--- config.mk ---
export PLATFORM = asap7
export DESIGN_NAME = fetch_unit
export DESIGN_NICKNAME = d
export VERILOG_FILES = /design/src/rtl/core_pkg.sv /design/src/rtl/fetch_skid.sv /design/src/rtl/fetch_unit.sv
export SDC_FILE = /design/constraint.sdc
export NUM_CORES = 1
export LEC_CHECK = 0
export BUFFER_PORTS_ARGS = -buffer_cell BUFx2_ASAP7_75t_R
export CORE_UTILIZATION = 40
export CORNER = WC
export DETAILED_ROUTE_END_ITERATION = 10
export PLACE_DENSITY = 0.61
export REMOVE_ABC_BUFFERS = 1
export SETUP_SLACK_MARGIN = 50.0
export SYNTH_ARGS = -nofsm -noshare
export SYNTH_HDL_FRONTEND = slang
export SYNTH_HIERARCHICAL = 1
export SYNTH_MINIMUM_KEEP_SIZE = 0
export SYNTH_SLANG_ARGS = --single-unit
--- constraint.sdc ---
# times in ps, capacitances in fF
create_clock -name clk -period 1210 [get_ports clk]
set_input_delay 302.5 -clock clk [delete_from_list [all_inputs] [get_ports clk]]
set_output_delay 302.5 -clock clk [all_outputs]
set_load 2 [all_outputs]
--- src/rtl/core_pkg.sv ---
// Shared definitions for the instruction-fetch front end: reset vector,
// fetch FSM encoding, PC stride and the {pc,instr} packet carried by the skid.
package core_pkg;

  localparam logic [31:0] RESET_VEC_DEFAULT = 32'h0000_0000;
  localparam logic [31:0] PC_STEP           = 32'd4;

  localparam logic [1:0] ST_REQ  = 2'd0;
  localparam logic [1:0] ST_HOLD = 2'd1;
  localparam logic [1:0] ST_DROP = 2'd2;

  typedef struct packed {
    logic [31:0] pc;
    logic [31:0] instr;
  } fetch_pkt_t;

  function automatic logic [31:0] word_align(input logic [31:0] addr);
    return {addr[31:2], 2'b00};
  endfunction

endpackage

--- src/rtl/fetch_skid.sv ---
// One-entry skid buffer holding a fetched {pc,instr} word while the output
// register is blocked. Only the full flag is reset; the payload is qualified by it.
module fetch_skid
  import core_pkg::*;
(
  input  logic       clk,
  input  logic       rst,
  input  logic       load,
  input  logic       unload,
  input  logic       clear,
  input  fetch_pkt_t pkt,
  output fetch_pkt_t head,
  output logic       full
);

  always_ff @(posedge clk or negedge rst) begin
    if (!rst) begin
      full <= 1'b0;
    end else if (clear) begin
      full <= 1'b0;
    end else if (load) begin
      full <= 1'b1;
    end else if (unload) begin
      full <= 1'b0;
    end
  end

  always_ff @(posedge clk) begin
    if (load && !clear) begin
      head <= pkt;
    end
  end

endmodule

--- src/rtl/fetch_unit.sv ---
// Instruction fetch unit: one outstanding memory request, a registered
// {pc,instr} output stage with a one-entry skid, and redirect handling.
module fetch_unit
  import core_pkg::*;
#(
  parameter logic [31:0] RESET_VEC = RESET_VEC_DEFAULT
) (
  input  logic        clk,
  input  logic        rst,
  input  logic        pcSrc,
  input  logic [31:0] branchTarget,
  input  logic        stall,
  output logic        imemReq,
  output logic [31:0] imemAddr,
  input  logic        imemValid,
  input  logic [31:0] imemData,
  output logic [31:0] pc,
  output logic [31:0] instr,
  output logic        instrValid
);

  logic [1:0]  state;
  logic [1:0]  state_n;
  logic [31:0] fetch_pc;
  logic [31:0] fetch_pc_n;
  logic [31:0] drop_addr;
  logic        can_load;
  logic        out_load;
  logic        out_clear;
  fetch_pkt_t  out_pkt;
  fetch_pkt_t  skid_head;
  logic        skid_load;
  logic        skid_unload;
  logic        skid_clear;
  logic        skid_full;

  assign can_load = !instrValid || !stall;

  // Gating with rst keeps the request low during reset while the FSM rests in REQ.
  assign imemReq  = rst && (state != ST_HOLD);
  assign imemAddr = (state == ST_DROP) ? drop_addr : fetch_pc;

  always_comb begin
    state_n     = state;
    fetch_pc_n  = fetch_pc;
    out_load    = 1'b0;
    out_clear   = 1'b0;
    out_pkt     = '{pc: fetch_pc, instr: imemData};
    skid_load   = 1'b0;
    skid_unload = 1'b0;
    skid_clear  = 1'b0;

    if (pcSrc) begin
      fetch_pc_n = word_align(branchTarget);
      out_clear  = 1'b1;
      skid_clear = 1'b1;
      // Only an unanswered request has to be waited out in DROP.
      if ((state == ST_HOLD) || imemValid) begin
        state_n = ST_REQ;
      end else begin
        state_n = ST_DROP;
      end
    end else begin
      case (state)
        ST_REQ: begin
          if (imemValid) begin
            fetch_pc_n = fetch_pc + PC_STEP;
            if (can_load) begin
              out_load = 1'b1;
            end else begin
              skid_load = 1'b1;
              state_n   = ST_HOLD;
            end
          end
        end
        ST_HOLD: begin
          if (!stall) begin
            out_load    = 1'b1;
            out_pkt     = skid_head;
            skid_unload = 1'b1;
            state_n     = ST_REQ;
          end
        end
        ST_DROP: begin
          if (imemValid) begin
            state_n = ST_REQ;
          end
        end
        default: state_n = ST_REQ;
      endcase
    end
  end

  always_ff @(posedge clk or negedge rst) begin
    if (!rst) begin
      state      <= ST_REQ;
      fetch_pc   <= word_align(RESET_VEC);
      pc         <= '0;
      instr      <= '0;
      instrValid <= 1'b0;
    end else begin
      state    <= state_n;
      fetch_pc <= fetch_pc_n;
      if (out_clear) begin
        pc         <= '0;
        instr      <= '0;
        instrValid <= 1'b0;
      end else if (out_load) begin
        pc         <= out_pkt.pc;
        instr      <= out_pkt.instr;
        instrValid <= 1'b1;
      end else if (!stall) begin
        instrValid <= 1'b0;
      end
    end
  end

  // Address of the request being abandoned; held on imemAddr until it is answered.
  always_ff @(posedge clk) begin
    if (pcSrc && (state == ST_REQ) && !imemValid) begin
      drop_addr <= fetch_pc;
    end
  end

  fetch_skid u_skid (
    .clk    (clk),
    .rst    (rst),
    .load   (skid_load),
    .unload (skid_unload),
    .clear  (skid_clear),
    .pkt    ('{pc: fetch_pc, instr: imemData}),
    .head   (skid_head),
    .full   (skid_full)
  );

endmodule

==> impl_metrics.py, run 1 <==
metrics = {
    "outcome": {
        "status": "completed",
    },
    "sta": {
        "finalHoldViolCount": 0,
        "rsz_0062_raised_after_global_routing": "no",
        "setup_viol_count_final": 0,
        "final_min_period_over_clock_period": 0.762,
        "post-route-worst-setup-slack_ps": 288,
        "timing.clock.skew_ps": 8.41,
        "drv_slew": 0,
        "maxSlewHeadroom": 0.0844,
        "max_freq_mhz": 1080,
        "timing.final.crit_period_ps": 922,
        "max_slew.worst_pin.slew_ps": 293,
    },
    "floorplan": {
        "io_pins": 167,
        "fp.coreArea_um2": 390,
        "initial_core_util": 0.403,
        "die_h_um": 21.8,
        "standard_cell_rows": 73,
        "floorplan.die_area_um2": 476,
        "die_w_um": 21.8,
    },
    "cells_and_area": {
        "final_util": 0.444,
        "drive_gt1_frac": 0.323,
        "layout.nets": 1394,
        "antenna-diode-count": 0,
        "filler_cell_count": 2025,
        "synthToLayoutAreaGrowth_pct": 10.2,
    },
    "flow_run": {
        "maxCapViolCount": 0,
    },
    "clocking": {
        "cts.root.buffer_cell": "BUFx4_ASAP7_75t_R",
        "cts-buffers-inserted": 17,
        "clk_transition_reported_paths_ps": 26,
        "post-cts-setup-buffer-count": 0,
        "sinks_on_clock_net": 191,
        "cts_hold_repair.buffers": 0,
        "clock_tree_from_tritoncts": "built",
        "clock_latency_of_the_later_clocked_register_in_the_worst_skew_pair_ps": 129,
        "clock_tree.htree_level_count": 4,
        "post_cts_sizing": 0,
        "cts-root-to-sink-buffers": 2,
    },
    "setup_path": {
        "critical_path_class": "flop to output port",
        "path_max_fanout": 19,
        "cp-start-kind": "flop",
        "reg2reg_slack_ps": 565,
        "worstPathCellList": "INVx2 > NAND2x1 > BUFx2 > AOI21x1 > BUFx2",
        "timing.critical_path.arrival_ps": 620,
        "critical_path.endpoint_type": "output port",
        "crit_path_max_incr_delay_ps": 132,
        "critPathSlowestCell": "BUFx2_ASAP7_75t_R",
        "cp.required_ps": 908,
        "crit_top_cell": "BUFx2_ASAP7_75t_R",
    },
    "grt": {
        "global_route.usage.total": 0.0968,
        "globalRouteOverflowTotal": 0,
        "pin_count_of_the_biggest_net_entering_global_routing": 66,
        "number_of_global_route_vias_before_repair": 10399,
        "grt_first_pass_wirelength_mm": 5.81,
    },
    "power": {
        "worst_ir_drop_vdd_v": 0.00107,
        "pwr_density_cell_mw_per_mm2": 2270,
        "leakagePower_nw": 1740,
    },
    "logic_synthesis": {
        "postSynthCellCount": 1157,
        "syn-mean-instance-area_um2": 0.136,
        "synth.cell_area_um2": 157,
        "yosys_warnings": 33,
    },
    "route": {
        "initialDrtViolationCount": 167,
        "routed-via-count": 11344,
        "m4RoutedLength_um": 297,
        "dr_wl_m3_mm": 1.88,
        "drc_errors": 0,
        "wirelength_mm": 3.85,
        "drt.antenna.violating_nets": 0,
        "avgRoutedWirePerCell_um": 2.60,
        "routed_via_density": 7.65,
        "detail_route.first_pass.iterations": 3,
        "wl_m2_mm": 1.58,
    },
    "placed_design": {
        "portBuffers": 162,
        "post-place-ws_ps": 329,
        "post-dp-hpwl_mm": 2.37,
        "routabilityCongestion": 0.533,
    },
    "worst_hold_path": {
        "min-delay-path-class": "flop to flop",
    },
}
layout make-up:
type / count / area [um2] / area share
multi-input cells: 662 / 72.9 / 0.422
well taps: 146 / 4.26 / 0.0246
repair buffers: 183 / 13.7 / 0.0793
flip-flops and latches: 191 / 64.2 / 0.371
inverters: 169 / 7.51 / 0.0434
clock inverters: 5 / 0.612 / 0.00354
tie cells: 101 / 4.42 / 0.0255
clock buffers: 26 / 5.29 / 0.0306
flip-flops by register name (all words and copies together), names as in the netlist:
name	count
u_skid/head	64
instr	32
pc	32
drop_addr	30
fetch_pc	30
state	2
instrValid	1
metal layers:
metal  global-route usage  up-vias  part of all wire
M1                      -     4202                 -
M2                  0.230     6426              0.41
M3                  0.195      605              0.49
M4                 0.0240      111             0.077
M5                 0.0222        0             0.024
M6                      0        0                 0
M7                      0        -                 0
through the flow:
step / total power, W / cells / cell area, um2 / hold WS [ps] / TNS (ps)
floorplan: 0.000242 / 1123 / 149 / 90.8 / -2765
finish: 0.000392 / 1483 / 173 / 94.7 / 0
global placement: 0.000268 / 1452 / 167 / 95.7 / 0
CTS: 0.000394 / 1483 / 173 / 96.3 / 0
detailed placement: 0.000269 / 1452 / 167 / 96.6 / 0
global route: 0.000405 / 1483 / 173 / 98.4 / 0
worst paths after layout:
path | from | end | cells after the start
setup / recovery | state[1] | imemAddr[26] | 5
min in group asynchronous | rst | instr[0] | 1
setup reg to reg | state[1] | instr[6] | 6
max in group asynchronous | rst | pc[5] | 2
hold reg to reg | u_skid/head[33] | pc[1] | 2
hold / removal | u_skid/head[33] | pc[1] | 2
placed cells by master, fill, tap and decap left out, drive strengths merged, types with 22 or more instances in the layout:
cell type / instances
AND2: 26
AND3: 99
AND4: 63
AO21: 75
AOI21: 93
AOI211: 62
BUF: 209
DFFASRHQN: 97
DFFHQN: 94
INV: 173
NAND2: 32
OA21: 96
OAI21: 22
OR4: 25
TIEHI: 97
worst max-delay path, delay by kind of cell, from the launching register on:
family	cells	cell delay [ps]
simple gates	1	118
compound gates	1	41
flops	1	94
buf+inv	3	227
where the power goes:
group | internal [W] | total, W | switching (W)
Clock | 0.0000727 | 0.000127 | 0.0000546
Sequential | 0.000157 | 0.000170 | 0.0000126
Combinational | 0.0000443 | 0.0000944 | 0.0000489
Total | 0.000274 | 0.000392 | 0.000116
No activity file was read; power rests on OpenSTA's default activity.
==> inputs of run 2 (changes only) <==
- ABC_AREA: not set -> 1
- PLACE_DENSITY: 0.61 -> 0.63
- clock period: 1210 -> 780 ps (I/O delays scaled with it)
==> impl_metrics.py, run 2 <==
metrics = {
    "outcome": {
        "status": "completed",
    },
    "setup_path": {
        "path_max_fanout": 28,
        "crit_path_max_incr_delay_ps": 119,
        "worstPathCellList": "NOR2x2 > INVx4 > BUFx6f > NOR2x1 > AO21x1 > BUFx2",
        "cp.required_ps": 585,
        "cp_num_buf_inv": 3,
        "timing.critical_path.arrival_ps": 508,
        "reg2reg_slack_ps": 224,
        "cpLargestDelayFamily": "buffers and inverters",
        "critPathSlowestCell": "DFFASRHQNx1_ASAP7_75t_R",
        "critical_path.endpoint_type": "output port",
        "critical_path_class": "flop to output port",
        "cp-start-kind": "flop",
    },
    "cells_and_area": {
        "registers.top_by_ff_count": "u_skid/head",
        "final_cell_area_um2": 185,
        "synthToLayoutAreaGrowth_pct": 12.0,
        "drive_gt1_frac": 0.254,
        "filler_cell_count": 2133,
        "largest_register_ff_count": 64,
        "layout.nets": 1537,
        "most_common_cell_after_layout_fill_and_taps_aside": "NOR2x1_ASAP7_75t_R",
        "antenna-diode-count": 0,
        "finalNonFillerCells": 1629,
        "layout_top_registers": "u_skid/head x64, instr x32, pc x32",
        "final_cell_mix": "NOR2x1_ASAP7_75t_R, INVx1_ASAP7_75t_R, BUFx2_ASAP7_75t_R",
    },
    "placed_design": {
        "portBuffers": 162,
        "routabilityCongestion": 0.547,
        "detailed_place.area_um2": 179,
        "post-dp-hpwl_mm": 2.48,
        "dp_cells": 1595,
    },
    "floorplan": {
        "io_pins": 167,
        "initial_core_util": 0.408,
        "floorplan.die_area_um2": 498,
        "die_h_um": 22.3,
        "standard_cell_rows": 74,
        "die_w_um": 22.3,
        "fp.coreArea_um2": 405,
    },
    "route": {
        "routed_via_density": 6.88,
        "avgRoutedWirePerCell_um": 2.25,
        "detail_route.first_pass.iterations": 4,
        "drc_errors": 0,
        "drt.antenna.violating_nets": 0,
        "initialDrtViolationCount": 208,
        "wirelength_mm": 3.66,
        "routed-via-count": 11208,
    },
    "power": {
        "power.clock.fraction": 0.306,
        "netSwitchingPower_w": 0.000203,
        "pwr_density_cell_mw_per_mm2": 3350,
        "leakagePower_nw": 1920,
        "power.sequential.fraction": 0.425,
        "worst_ir_drop_vdd_v": 0.00185,
        "swShare": 0.328,
        "power_frac_comb": 0.269,
        "power_report.internal_total_w": 0.000415,
    },
    "sta": {
        "setup-tns-final_ps": 0,
        "timing.final.crit_period_ps": 703,
        "drv_slew": 0,
        "final_min_period_over_clock_period": 0.901,
        "fin_worst_hold_slack_ps": 69.3,
        "rsz_0062_raised_after_global_routing": "no",
        "timing.clock.skew_ps": 8.34,
        "max_slew.worst_pin.slew_ps": 267,
        "maxSlewHeadroom": 0.167,
        "max_freq_mhz": 1420,
        "setup_viol_count_final": 0,
        "finalHoldViolCount": 0,
    },
    "clocking": {
        "cts-root-to-sink-buffers": 2,
        "clock_latency_of_the_later_clocked_register_in_the_worst_skew_pair_ps": 129,
        "cts_hold_repair.buffers": 0,
        "cts-buffers-inserted": 17,
        "clock_tree.htree_level_count": 4,
        "cts.root.buffer_cell": "BUFx4_ASAP7_75t_R",
        "clock_tree_from_tritoncts": "built",
        "clk_transition_reported_paths_ps": 27,
        "sinks_on_clock_net": 191,
    },
    "logic_synthesis": {
        "synth.cell_area_um2": 165,
        "yosys_warnings": 33,
        "postSynthCellCount": 1249,
        "syn-mean-instance-area_um2": 0.132,
    },
    "grt": {
        "pin_count_of_the_biggest_net_entering_global_routing": 65,
        "globalRouteOverflowTotal": 0,
        "grt_first_pass_wirelength_mm": 5.63,
        "global_route.usage.total": 0.0880,
        "number_of_global_route_vias_before_repair": 10462,
    },
    "flow_run": {
        "maxCapViolCount": 0,
    },
    "worst_hold_path": {
        "min-delay-path-class": "input pin to async pin",
    },
}
## run 2: metrics by stage
stage	total power, W	utilization	setup slack (ps)
after floorplan	0.000395	-	-386
after global placement	0.000435	0.442	136
after detailed placement	0.000436	0.442	134
after CTS	0.000625	0.457	63.4
after global routing	0.000641	0.457	50.7
final	0.000620	0.457	77.2
## run 2: cell type report
type	instances	area (um2)	area share
flip-flops and latches	191	64.2	0.347
tie cells	101	4.42	0.0239
clock buffers	25	4.77	0.0258
inverters	178	8.05	0.0435
well taps	148	4.32	0.0233
repair inverters	1	0.0583	0.000315
repair buffers	188	14.5	0.0783
multi-input cells	790	83.6	0.452
clock inverters	7	1.14	0.00615
## run 2: final timing paths
path                                   endpoint       startpoint  cells past startpoint
worst min-delay path                   instr[7]              rst                      1
max in group asynchronous                 pc[6]              rst                      2
worst max-delay path                imemAddr[6]         state[1]                      6
worst min register to register  u_skid/head[51]  u_skid/head[51]                      3
min in group clk                u_skid/head[51]  u_skid/head[51]                      3
worst max register to register      fetch_pc[8]         state[0]                      8
## run 2: timing repair
action                                  CTS  global route
gates resized for setup                   2             1
setup buffers                             1             0
gates cloned                              0             1
endpoints found under the setup margin   21             4
## run 2: power groups by stage
stage / Combinational (W) / Sequential (W) / Clock (W)
floorplan: 0.000128 / 0.000267 / 0
global placement: 0.000166 / 0.000269 / 0
detailed placement: 0.000167 / 0.000269 / 0
CTS: 0.000168 / 0.000263 / 0.000194
global route: 0.000176 / 0.000265 / 0.000200
finish: 0.000167 / 0.000263 / 0.000190
## run 2: routing by layer
layer / vias up / GRT usage / wire (um)
M6: 0 / 0 / 0
M3: 523 / 0.184 / 1840
M2: 6266 / 0.201 / 1490
M5: 0 / 0.0171 / 76
M7: - / 0 / 0
M1: 4333 / - / -
M4: 86 / 0.0254 / 253
